File: config.mk
export PLATFORM = ihp-sg13g2
export DESIGN_NAME = csa_accum_ctrl
export DESIGN_NICKNAME = d
export VERILOG_FILES = /design/src/rtl/csa_accum_ctrl.sv
export SDC_FILE = /design/constraint.sdc
export NUM_CORES = 1
export LEC_CHECK = 0
export ABC_AREA = 1
export BUFFER_PORTS_ARGS = -buffer_cell sg13g2_buf_4
export CAP_MARGIN = 25
export CORE_MARGIN = 17
export CORE_UTILIZATION = 45
export DETAILED_ROUTE_END_ITERATION = 12
export GPL_TIMING_DRIVEN = 0
export PLACE_DENSITY = 0.72
export REMOVE_ABC_BUFFERS = 1
export SYNTH_ARGS = -nofsm -noshare
export SYNTH_HDL_FRONTEND = slang
export SYNTH_SLANG_ARGS = --single-unit
File: constraint.sdc
create_clock -name clk -period 1.63 [get_ports clk]
set_input_delay 0.4075 -clock clk [delete_from_list [all_inputs] [get_ports clk]]
set_output_delay 0.4075 -clock clk [all_outputs]
set_load 0.02 [all_outputs]
File: src/rtl/csa_accum_ctrl.sv
// Multi-operand unsigned accumulator sequencer: operands are folded into carry-save
// sum/carry registers, then resolved to binary by iterated half-add before hand-off.
//
// state    | meaning
// IDLE     | waiting for start; out_data keeps the last result
// ACCUM    | in_ready high; one operand folded per in_valid cycle
// RESOLVE  | one half-add iteration per cycle until carry is zero
// DONE     | out_valid high; result held until out_ready
module csa_accum_ctrl #(
    parameter int W = 4,
    parameter int CW = 4,
    localparam int RW = W + CW
) (
    input  logic          clk,
    input  logic          rst_n,
    input  logic          start,
    input  logic [CW-1:0] num_ops,
    output logic          busy,
    input  logic          in_valid,
    input  logic [W-1:0]  in_data,
    output logic          in_ready,
    output logic          out_valid,
    output logic [RW-1:0] out_data,
    input  logic          out_ready
);

    typedef enum logic [1:0] {
        S_IDLE    = 2'd0,
        S_ACCUM   = 2'd1,
        S_RESOLVE = 2'd2,
        S_DONE    = 2'd3
    } state_t;

    state_t        state_q, state_d;
    logic [CW-1:0] remaining_q, remaining_d;
    logic [RW-1:0] s_q, s_d;
    logic [RW-1:0] c_q, c_d;
    logic [RW-1:0] result_q, result_d;
    logic [RW-1:0] x;

    assign x = {{CW{1'b0}}, in_data};

    // Handshake flags come from registered state only, so no input reaches them combinationally.
    assign busy      = (state_q != S_IDLE);
    assign in_ready  = (state_q == S_ACCUM);
    assign out_valid = (state_q == S_DONE);
    assign out_data  = result_q;

    always_comb begin
        state_d     = state_q;
        remaining_d = remaining_q;
        s_d         = s_q;
        c_d         = c_q;
        result_d    = result_q;
        case (state_q)
            S_IDLE: begin
                if (start) begin
                    if (num_ops != '0) begin
                        remaining_d = num_ops;
                        s_d         = '0;
                        c_d         = '0;
                        state_d     = S_ACCUM;
                    end else begin
                        result_d = '0;
                        state_d  = S_DONE;
                    end
                end
            end
            S_ACCUM: begin
                if (in_valid) begin
                    s_d         = s_q ^ c_q ^ x;
                    // MSB carry out is dropped; the full sum always fits in RW bits.
                    c_d         = ((s_q & c_q) | (s_q & x) | (c_q & x)) << 1;
                    remaining_d = remaining_q - 1'b1;
                    if (remaining_q == {{(CW-1){1'b0}}, 1'b1}) begin
                        state_d = S_RESOLVE;
                    end
                end
            end
            S_RESOLVE: begin
                if (c_q == '0) begin
                    result_d = s_q;
                    state_d  = S_DONE;
                end else begin
                    s_d = s_q ^ c_q;
                    c_d = (s_q & c_q) << 1;
                end
            end
            S_DONE: begin
                if (out_ready) begin
                    state_d = S_IDLE;
                end
            end
            default: state_d = S_IDLE;
        endcase
    end

    always_ff @(posedge clk or negedge rst_n) begin
        if (!rst_n) begin
            state_q     <= S_IDLE;
            remaining_q <= '0;
            s_q         <= '0;
            c_q         <= '0;
            result_q    <= '0;
        end else begin
            state_q     <= state_d;
            remaining_q <= remaining_d;
            s_q         <= s_d;
            c_q         <= c_d;
            result_q    <= result_d;
        end
    end

endmodule

==> results of run 1 <==
area by class of cell:
| cell class | instances | area share |
|---|---|---|
| clock buffers | 9 | 0.0361 |
| clock inverters | 3 | 0.00452 |
| inverters | 14 | 0.0226 |
| multi-input cells | 185 | 0.418 |
| flip-flops and latches | 29 | 0.393 |
| repair buffers | 39 | 0.126 |
worst reg2reg max path, stage by stage, from the launching register on:
cell and delay (ns):
sg13g2_dfrbpq_1 0.23, sg13g2_buf_2 0.16, sg13g2_inv_2 0.09, sg13g2_nand2_2 0.08, sg13g2_nor2_1 0.05, sg13g2_nor2_1 0.06
sg13g2_nand2_1 0.10, sg13g2_nor2_2 0.06, sg13g2_buf_1 0.15, sg13g2_buf_1 0.21, sg13g2_nand3_1 0.11, sg13g2_nand2_1 0.05
timing repair:
item / CTS / global route
setup endpoints to repair: 1 / 17
hold buffers: 0 / 0
resized for setup: 1 / 3
per-layer routing:
metal   share of wire  track usage  wire (µm)
Metal5              0            0          0
Metal2           0.56        0.157       3050
Metal3           0.43       0.0948       2350
Metal4          0.011            0         60
cells by family after synthesis:
logic type,count (synthesis),share of synthesized area
AND/OR/NAND/NOR,166,0.422
AO/OA/AOI/OAI,15,0.0438
XOR/XNOR,4,0.0187
buffers and inverters,20,0.0584
flip-flops,29,0.457
stage by stage:
step | setup slack [ns] | total power (µW) | cell area [µm²]
after floorplan | 0.346 | 2170 | 3010
after CTS | 0.00390 | 3000 | 3610
after global placement | 0.106 | 2520 | 3340
final | 0.123 | 2980 | 3610
after global routing | 0.00418 | 3220 | 3610
after detailed placement | 0.0809 | 2610 | 3460
cell usage in the layout, fill, tap and decap left out:
| cell type | n |
|---|---|
| sg13g2_a21oi_1 | 6 |
| sg13g2_buf_1 | 13 |
| sg13g2_buf_2 | 3 |
| sg13g2_buf_4 | 32 |
| sg13g2_dfrbpq_1 | 29 |
| sg13g2_inv_1 | 14 |
| sg13g2_inv_2 | 3 |
| sg13g2_nand2_1 | 89 |
| sg13g2_nand2_2 | 2 |
| sg13g2_nand2b_1 | 6 |
| sg13g2_nand3_1 | 24 |
| sg13g2_nor2_1 | 24 |
| sg13g2_nor2_2 | 6 |
| sg13g2_nor2b_1 | 8 |
| sg13g2_nor3_1 | 6 |
| sg13g2_o21ai_1 | 9 |
| sg13g2_or2_1 | 1 |
| sg13g2_xnor2_1 | 4 |
registers in the layout (all words and copies together), names as in the netlist:
| register | cells |
|---|---|
| s_q | 8 |
| out_data | 8 |
| state_q | 2 |
| remaining_q | 4 |
| c_q | 7 |
worst max-delay path by stage:
| stage | startpoint | end | slack [ns] | cells after the start |
|---|---|---|---|---|
| global placement | state_q[0] | s_q[2] | 0.11 | 8 |
| detailed placement | state_q[1] | s_q[3] | 0.08 | 11 |
| CTS | state_q[0] | in_ready | 0.004 | 5 |
| global route | state_q[1] | s_q[1] | 0.004 | 11 |
| floorplan | state_q[0] | s_q[1] | 0.35 | 8 |
| finish | state_q[0] | in_ready | 0.12 | 5 |
power by group through the flow:
| stage | Combinational [µW] | Sequential [µW] | Clock (µW) |
|---|---|---|---|
| global placement | 1060 | 1460 | 0 |
| finish | 1190 | 1420 | 375 |
| CTS | 1190 | 1420 | 391 |
| detailed placement | 1180 | 1430 | 0 |
| global route | 1360 | 1440 | 419 |
| floorplan | 722 | 1450 | 0 |
==> results.md, run 1 <==
- Area contributors post-synth: sg13g2_dfrbpq_1, sg13g2_nand2_1, sg13g2_nand3_1, sg13g2_nor2_1, sg13g2_o21ai_1
- Period utilization: 0.925
- TritonCTS buffer count: 9
- Max-slew headroom: 0.900
- Via-per-instance ratio: 5.26
- Share of cells above drive strength 1: 0.165
- Die ar.: 0.0137 mm²
- Net Switching: 1040 µW
- Register share of total power: 0.477
- Power per cell area: 825 mW/mm²
- Type of the setup path with the least slack: flop to output port
- Vertical die dimension: 117 µm
- Worst path cell trace: buf_1 -> inv_2 -> nor2_2 -> buf_2 -> buf_4
- Worst setup EP type: output port
- Count of unresolved DRC violations after routing: 0
- Worst IR drop on VDD: around 11 mV
- Worst Hold Class: flop to flop
- Top FF cell, synth: sg13g2_dfrbpq_1
- Clock power share: 0.126
- Biggest cell delay along the critical path: 0.19 ns
- Horizontal die dimension: 117 µm
- Detailed-route via count: roughly 1,500
- Unrepaired setup endpoints after global routing: no
- Critical register-to-register path startpoint: state_q[1]
- Effective utilization at floorplan: 0.474
- Antenna cell count: 0
- Worst Path Arrival: about 1.1 ns
- Pin count of the biggest net entering global routing: 9
- Number of cells in the finished layout apart from fillers: 279
- Clk_skew: 0.00301 ns
- Category of cells accounting for the largest share of critical-path delay: buffers and inverters
- Maximum level of the CTS H-tree: 3
- Worst-Skew Late Latency: 0.22 ns
- Synth area leader: sg13g2_dfrbpq_1
- Reg-to-reg endpoint: c_q[2]
- List of most frequent post-synthesis cells: sg13g2_nand2_1, sg13g2_dfrbpq_1, sg13g2_nor2_1
- Area overhead of the layout relative to synthesis: 16.3%
- Slew at the pin closest to its max-slew limit: 0.250 ns
- Sequential Area: ~0.0014 mm²
- Tap Count: 0
- Critical path launch point type: flop
- # Max-Cap Violations: 0
- Mean post-synth cell area: 13.3 µm²
- Worst Hold Path Cells: 2
- Clock-pin slew reported for the worst setup and hold paths after clock tree synthesis: around 0.040 ns
- Worst reg-to-reg setup slack: 0.17 ns
- Internal power: 1950 µW
- Final HPWL DP: 4.27 mm
- Sequential-to-total area share from yosys stat: 0.457
- Yosys cell types: 18
- Yosys warning count: 1
- Combinational Power Share: 0.398
- Routability cong.: 0.467
- Clock tree from TritonCTS: done
- Hold path endpoint: out_data[2]
- Most repeated cell in the gate-level netlist after synthesis: sg13g2_nand2_1
- Root buf cell: sg13g2_buf_4
- Hold WS: 0.290 ns
- Total iterations of the first detailed-routing run: 4
- Final Critical Period: ~1.5 ns
- # setup viols final: 0
- Utilization after layout: 0.551
- CP required: 1.22 ns
- Clock buffer depth: 2
- Total overflow reported by the global router: 0
- Post-DRT Antenna Nets: 0
- Nets@finish: around 290
- Fmax: 663 MHz
- Global Route Usage Sum: 0.0610
- Number of global-route vias before repair: 1,624
- Number of antenna violations at the first check in global routing: 0
- Sinks on the clock net: 29
- Total wire length: about 5.5 mm
- Area of the multi-input gates: between 0.0015 and 0.002 mm²
- Critical path fanouts, max: 8
- Number of buffers inserted by port buffering: 23
- # fillers: approximately 410
- Total setup buffers inserted after CTS: 0
- Global-route wire length before repair: 9.24 mm
- Placed cell count: 267
- Setup TNS: 0 ns
- Gate count of the mapped netlist: 234
- Number of rows created at floorplan: 21
- Number of max-fanout violations in the final report: 0
- #FFs+latches synth: 29
- Startpoint of the most critical hold path: out_data[2]
- Result of the run: completed
- Number of DRC violations after detailed-routing iteration 0: 57
- Avg WL per Cell: 19.6 µm
- Area of the placeable core: 0.00655 mm²
- Cells on worst reg2reg path: 11
- Static power due to leakage: just under 0.2 µW
- Final count of pins violating max slew: 0
- I/O pin total: 24
- Count of endpoints failing hold in the final timing report: 0
- Worst path slowest cell: sg13g2_dfrbpq_1
- Buffer and inverter count on the worst path: 4
- Synth Cell Area: 0.00311 mm²
- Fraction of synthesized cell area taken by the top area cell type: 0.457
- Sw Ratio: 0.347
No activity file was read; power rests on OpenSTA's default activity.
==> inputs of run 2 (changes only) <==
--- a/config.mk
+++ b/config.mk
@@ -8,6 +8,7 @@
 export ABC_AREA = 1
 export BUFFER_PORTS_ARGS = -buffer_cell sg13g2_buf_4
 export CAP_MARGIN = 25
+export CORE_ASPECT_RATIO = 0.7
 export CORE_MARGIN = 17
 export CORE_UTILIZATION = 45
 export DETAILED_ROUTE_END_ITERATION = 12
@@ -17,3 +18,4 @@
 export SYNTH_ARGS = -nofsm -noshare
 export SYNTH_HDL_FRONTEND = slang
 export SYNTH_SLANG_ARGS = --single-unit
+export TNS_END_PERCENT = 1
==> constraint.sdc (replaced) <==
create_clock -name clk -period 1.9 [get_ports clk]
set_input_delay 0.475 -clock clk [delete_from_list [all_inputs] [get_ports clk]]
set_output_delay 0.475 -clock clk [all_outputs]
set_load 0.02 [all_outputs]
==> run 2 against run 1 <==
Via count increased by 3.8%. First-iteration DRC count decreased by 5.3%. Non-clock buffer count unchanged. Sequential share of layout area is 0.099 points higher. Global-route usage up 0.095 points. Clock skew rose by 0.0018 ns. Sequential power shrank 14%. Final area is 0.25% lower. Critical path type unchanged. Critical endpoint unchanged.
==> results.md, run 2 (synthesis results as in run 1) <==
- Result of the run: completed (unchanged)
- Sinks on the clock net: 29 (unchanged)
- Die ar.: 0.0138 mm² (was 0.0137 mm²)
- Tap Count: 0 (unchanged)
- Global-route wire length before repair: 9.48 mm (was 9.24 mm)
- Hold WS: 0.286 ns (was 0.290 ns)
- TritonCTS buffer count: 9 (unchanged)
- Total setup buffers inserted after CTS: 0 (unchanged)
- Critical path fanouts, max: 8 (unchanged)
- Number of max-fanout violations in the final report: 0 (unchanged)
- Clk_skew: 0.00479 ns (was 0.00301 ns)
- Horizontal die dimension: 133 µm (was 117 µm)
- Cell type with the highest occurrence count on the critical path: sg13g2_buf_1
- Period utilization: 0.882
- Root buf cell: sg13g2_buf_4 (unchanged)
- Vertical die dimension: 104 µm (was 117 µm)
- Fmax: a little under 600 MHz
- Number of global-route vias before repair: 1,720 (was 1,624)
- # Max-Cap Violations: 0 (unchanged)
- Worst Path Arrival: 1.20 ns (was 1.10 ns)
- Count of unresolved DRC violations after routing: 0 (unchanged)
- Via-per-instance ratio: 5.46 (was 5.26)
- Worst path slowest cell: sg13g2_nor2_1 (was sg13g2_dfrbpq_1)
- Pin count of the biggest net entering global routing: 9 (unchanged)
- # setup viols final: 0 (unchanged)
- Worst IR drop on VDD: 7.79 mV (was 11.3 mV)
- Final count of pins violating max slew: 0 (unchanged)
- Number of antenna violations at the first check in global routing: 0 (unchanged)
- Number of buffers inserted by port buffering: 23 (unchanged)
- I/O pin total: 24 (unchanged)
- Buffer and inverter count on the worst path: 3 (was 4)
- Nets@finish: 291 (unchanged)
- Most common library cell in the layout ignoring fill and taps: sg13g2_nand2_1 (unchanged)
- Static power due to leakage: 0.184 µW (was 0.193 µW)
- Avg WL per Cell: 19.8 µm (was 19.6 µm)
- Worst Hold Class: flop to flop (unchanged)
- Clock buffer depth: 2 (unchanged)
- Worst path cell trace: buf_1 -> nor2_1 -> buf_1 -> buf_4 (was buf_1 -> inv_2 -> nor2_2 -> buf_2 -> buf_4)
- Critical register-to-register path startpoint: state_q[1] (unchanged)
- Total wire length: 5.52 mm (was 5.46 mm)
- Final Critical Period: 1.68 ns
- Worst-Skew Late Latency: 0.22 ns (about the same)
- Clock-pin slew reported for the worst setup and hold paths after clock tree synthesis: 0.04 ns (about the same)
- Total iterations of the first detailed-routing run: 4 (unchanged)
- Slew at the pin closest to its max-slew limit: 0.250 ns (about the same)
- Worst setup EP type: output port (unchanged)
- Number of DRC violations after detailed-routing iteration 0: 54 (was 57)
- Area overhead of the layout relative to synthesis: 16.0% (was 16.3%)
- Unrepaired setup endpoints after global routing: no (unchanged)
- Category of cells accounting for the largest share of critical-path delay: buffers and inverters (unchanged)
- Cells on worst reg2reg path: 11 (unchanged)
- Detailed-route via count: 1,524 (was 1,468)
- Clock tree from TritonCTS: done (unchanged)
- Area of the placeable core: 0.00635 mm² (was 0.00655 mm²)
- Setup TNS: 0 ns (unchanged)
- Biggest cell delay along the critical path: 0.23 ns (was 0.19 ns)
- Share of cells above drive strength 1: 0.151 (was 0.165)
- CP required: 1.42 ns (was 1.22 ns)
- Hold_buf cts: 0 (unchanged)
- Startpoint of the most critical hold path: out_data[0] (was out_data[2])
- Number of resized instances in the post-cts repair step: 0 (was 1)
- Global Route Usage Sum: 0.0620 (was 0.0610)
- Reg-to-reg endpoint: s_q[1] (was c_q[2])
- Number of rows created at floorplan: 17 (was 21)
- Critical path launch point type: flop (unchanged)
- Antenna cell count: 0 (unchanged)
- Power per cell area: 707 mW/mm² (was 825 mW/mm²)
- Total overflow reported by the global router: 0 (unchanged)
- Count of endpoints failing hold in the final timing report: 0 (unchanged)
- Hold path endpoint: out_data[0] (was out_data[2])
- Worst reg-to-reg setup slack: 0.36 ns (was 0.17 ns)
- Max-slew headroom: 0.900 (about the same)
- Most frequent cells in the layout: sg13g2_nand2_1, sg13g2_buf_4, sg13g2_dfrbpq_1 (unchanged)
- Post-DRT Antenna Nets: 0 (unchanged)
- Effective utilization at floorplan: 0.489 (was 0.474)
- Final HPWL DP: 4.33 mm (was 4.27 mm)
- Routability cong.: 0.455 (was 0.467)
- Maximum level of the CTS H-tree: 3 (unchanged)
- Type of the setup path with the least slack: flop to output port (unchanged)
- Worst Hold Path Cells: 2 (unchanged)
[run 2: power by group]
group,internal [µW],total [µW],switching (µW)
sequential,1110,1220,108
combinational,376,1010,636
clock,177,323,145
[run 2: tightest hold or removal path: stages, from the launching register on]
cell and delay (ns):
sg13g2_dfrbpq_1 0.18, sg13g2_nand2_1 0.04, sg13g2_nand2_1 0.04
[run 2: worst max-delay path by stage]
stage | startpoint | endpoint | cells past startpoint
after floorplan | state_q[0] | s_q[1] | 8
after global placement | num_ops[1] | c_q[3] | 8
after detailed placement | num_ops[1] | c_q[3] | 10
after CTS | state_q[1] | in_ready | 4
after global routing | state_q[1] | in_ready | 4
final | state_q[1] | in_ready | 4
[run 2: metrics by stage]
stage / util / total power, µW / std cells / setup slack, ns / cell area, µm²
floorplan: - / 1860 / 228 / 0.616 / 3010
global placement: 0.526 / 2170 / 251 / 0.340 / 3340
finish: 0.567 / 2550 / 279 / 0.223 / 3610
CTS: 0.567 / 2570 / 279 / 0.191 / 3610
global route: 0.567 / 2770 / 279 / 0.0962 / 3610
detailed placement: 0.544 / 2250 / 267 / 0.339 / 3460
[run 2: area by class of cell]
type                            count  area [µm²]
Clock buffer                        9         131
Multi-Input combinational cell    185        1510
Inverter                           14        81.6
Timing Repair Buffer               39         450
Sequential cell                    29        1420
Fill cell                         388        2750
Clock inverter                      3        16.3
[run 2: routing by layer]
| metal | GRT usage | wire length [µm] | vias to the layer above | share of wire |
|---|---|---|---|---|
| Metal2 | 0.134 | 2600 | 650 | 0.47 |
| Metal5 | 0 | 0 | - | 0 |
| Metal4 | 0 | 136 | 0 | 0.025 |
| Metal3 | 0.115 | 2780 | 27 | 0.50 |
| Metal1 | - | - | 847 | - |
==> inputs of run 3 (changes only) <==
--- a/config.mk
+++ b/config.mk
@@ -12,7 +12,6 @@
 export CORE_MARGIN = 17
 export CORE_UTILIZATION = 45
 export DETAILED_ROUTE_END_ITERATION = 12
-export GPL_TIMING_DRIVEN = 0
 export PLACE_DENSITY = 0.72
 export REMOVE_ABC_BUFFERS = 1
 export SYNTH_ARGS = -nofsm -noshare
==> run 3 against run 2 <==
Sequential share of layout area grew 0.16 points. Clock skew grew 0.0028 ns. Combinational power is essentially flat. Sequential cell count is the same. Worst hold slack gained 0.0035 ns. Critical path depth shrank 1. Clock power grew 2%. Sequential power is essentially flat. Via count shrank 0.13%. Register-to-register slack gained 0.21 ns. Largest cell class unchanged.
==> results.md, run 3 (synthesis results as in run 1) <==
- Worst Hold Class: flop to flop (unchanged)
- Critical path launch point type: flop (unchanged)
- Place WS: 0.491 ns (was 0.339 ns)
- Number of max-fanout violations in the final report: 0 (unchanged)
- Clk_skew: 0.00758 ns (was 0.00479 ns)
- Avg WL per Cell: 20.7 µm (was 19.8 µm)
- Total iterations of the first detailed-routing run: 4 (unchanged)
- Fmax: 641 MHz (was 596 MHz)
- Clock-pin slew reported for the worst setup and hold paths after clock tree synthesis: 0.04 ns (about the same)
- Worst Path Arrival: 1.08 ns (was 1.20 ns)
- Root buf cell: sg13g2_buf_4 (unchanged)
- Post-DRT Antenna Nets: 0 (unchanged)
- Final count of pins violating max slew: 0 (unchanged)
- Clock buffer depth: 2 (unchanged)
- Post-route setup slack: 0.341 ns (was 0.223 ns)
- Die ar.: 0.0138 mm² (unchanged)
- Horizontal die dimension: 133 µm (unchanged)
- # fillers: 379 (was 388)
- Power per cell area: 715 mW/mm² (was 707 mW/mm²)
- Result of the run: completed (unchanged)
- Global Route Usage Sum: 0.0622 (was 0.0620)
- Final HPWL DP: 4.55 mm (was 4.33 mm)
- I/O pin total: 24 (unchanged)
- Period utilization: 0.821 (was 0.882)
- Unrepaired setup endpoints after global routing: no (unchanged)
- Clock tree from TritonCTS: done (unchanged)
- Count of endpoints failing hold in the final timing report: 0 (unchanged)
- Global-route wire length before repair: 9.30 mm (was 9.48 mm)
- Total setup buffers inserted after CTS: 0 (unchanged)
- TritonCTS buffer count: 9 (unchanged)
- Number of global-route vias before repair: 1,588 (was 1,720)
- Detailed-route via count: 1,522 (was 1,524)
- Static power due to leakage: 0.187 µW (was 0.184 µW)
- Most common library cell in the layout ignoring fill and taps: sg13g2_nand2_1 (unchanged)
- Vertical die dimension: 104 µm (unchanged)
- Total wire length: 5.72 mm (was 5.52 mm)
- Maximum level of the CTS H-tree: 3 (unchanged)
- Area of the placeable core: 0.00635 mm² (unchanged)
- Nets@finish: 288 (was 291)
- Hold_buf cts: 0 (unchanged)
- Number of antenna violations at the first check in global routing: 0 (unchanged)
- Worst-Skew Late Latency: 0.23 ns (was 0.22 ns)
- Tap Count: 0 (unchanged)
- Worst setup EP type: output port (unchanged)
- Number of rows created at floorplan: 17 (unchanged)
- Share of cells above drive strength 1: 0.156 (was 0.151)
- Utilization after layout: 0.565 (was 0.567)
- # Max-Cap Violations: 0 (unchanged)
- Sinks on the clock net: 29 (unchanged)
- Routability cong.: 0.483 (was 0.455)
- Setup TNS: 0 ns (unchanged)
- Slew at the pin closest to its max-slew limit: 0.328 ns (was 0.250 ns)
- Type of the setup path with the least slack: flop to output port (unchanged)
- Number of DRC violations after detailed-routing iteration 0: 63 (was 54)
- Count of unresolved DRC violations after routing: 0 (unchanged)
- Number of resized instances in the post-cts repair step: 0 (unchanged)
- Max-slew headroom: 0.869 (was 0.900)
- Antenna cell count: 0 (unchanged)
- Most frequent cells in the layout: sg13g2_nand2_1, sg13g2_buf_4, sg13g2_dfrbpq_1 (unchanged)
- Pin count of the biggest net entering global routing: 9 (unchanged)
- CP required: 1.42 ns (about the same)
- Critical path fanouts, max: 7 (was 8)
- Via-per-instance ratio: 5.51 (was 5.46)
- Worst IR drop on VDD: 6.86 mV (was 7.79 mV)
- Total overflow reported by the global router: 0 (unchanged)
- Number of buffers inserted by port buffering: 23 (unchanged)
- Effective utilization at floorplan: 0.489 (unchanged)
- # setup viols final: 0 (unchanged)
- Hold WS: 0.290 ns (was 0.286 ns)
- Final Critical Period: 1.56 ns (was 1.68 ns)
- Area overhead of the layout relative to synthesis: 15.5% (was 16.0%)
==> run 3: cell count changes in the layout (fill, tap and decap cells not counted), sizes merged <==
cell  delta
buf      -3
==> run 3: metrics by stage <==
step	instances	power, µW	area (µm²)
5_1_grt	276	2750	3590
4_1_cts	276	2570	3590
3_5_place_dp	264	2240	3440
3_3_place_gp	264	2230	3440
6_report	276	2570	3590
2_1_floorplan	228	1860	3010
==> run 3: final timing paths <==
kind                                  start             end  slack (ns)  depth (start not counted)
worst min register to register  out_data[0]     out_data[0]        0.29                          2
worst max-delay path             state_q[1]        in_ready        0.34                          3
min in group asynchronous             rst_n          c_q[5]        0.45                          1
worst max register to register   state_q[1]          c_q[2]        0.57                          7
worst min-delay path            out_data[0]     out_data[0]        0.29                          2
max in group asynchronous             rst_n  remaining_q[0]        1.06                          3
==> run 3: power by group <==
group / internal (µW) / switching (µW)
clock: 177 / 154
sequential: 1110 / 121
combinational: 369 / 636
total: 1650 / 911
==> run 3: layer usage <==
layer | track usage | routed length, µm | vias up
Metal1 | - | - | 845
Metal2 | 0.132 | 2630 | 659
Metal3 | 0.117 | 3010 | 18
Metal4 | 0.000680 | 81 | 0
Metal5 | 0 | 0 | -
==> run 3: critical path, cell delays in order (launching register included) <==
cell,delay (ns)
sg13g2_dfrbpq_1,0.21
sg13g2_buf_1,0.14
sg13g2_nor2_1,0.29
sg13g2_buf_4,0.20
==> run 3: cell type report <==
type | count | area [µm²] | share of cell area
multi-input cells | 185 | 1510 | 0.419
flip-flops and latches | 29 | 1420 | 0.396
repair buffers | 36 | 435 | 0.121
clock buffers | 9 | 131 | 0.0364
inverters | 14 | 81.6 | 0.0227
clock inverters | 3 | 16.3 | 0.00455
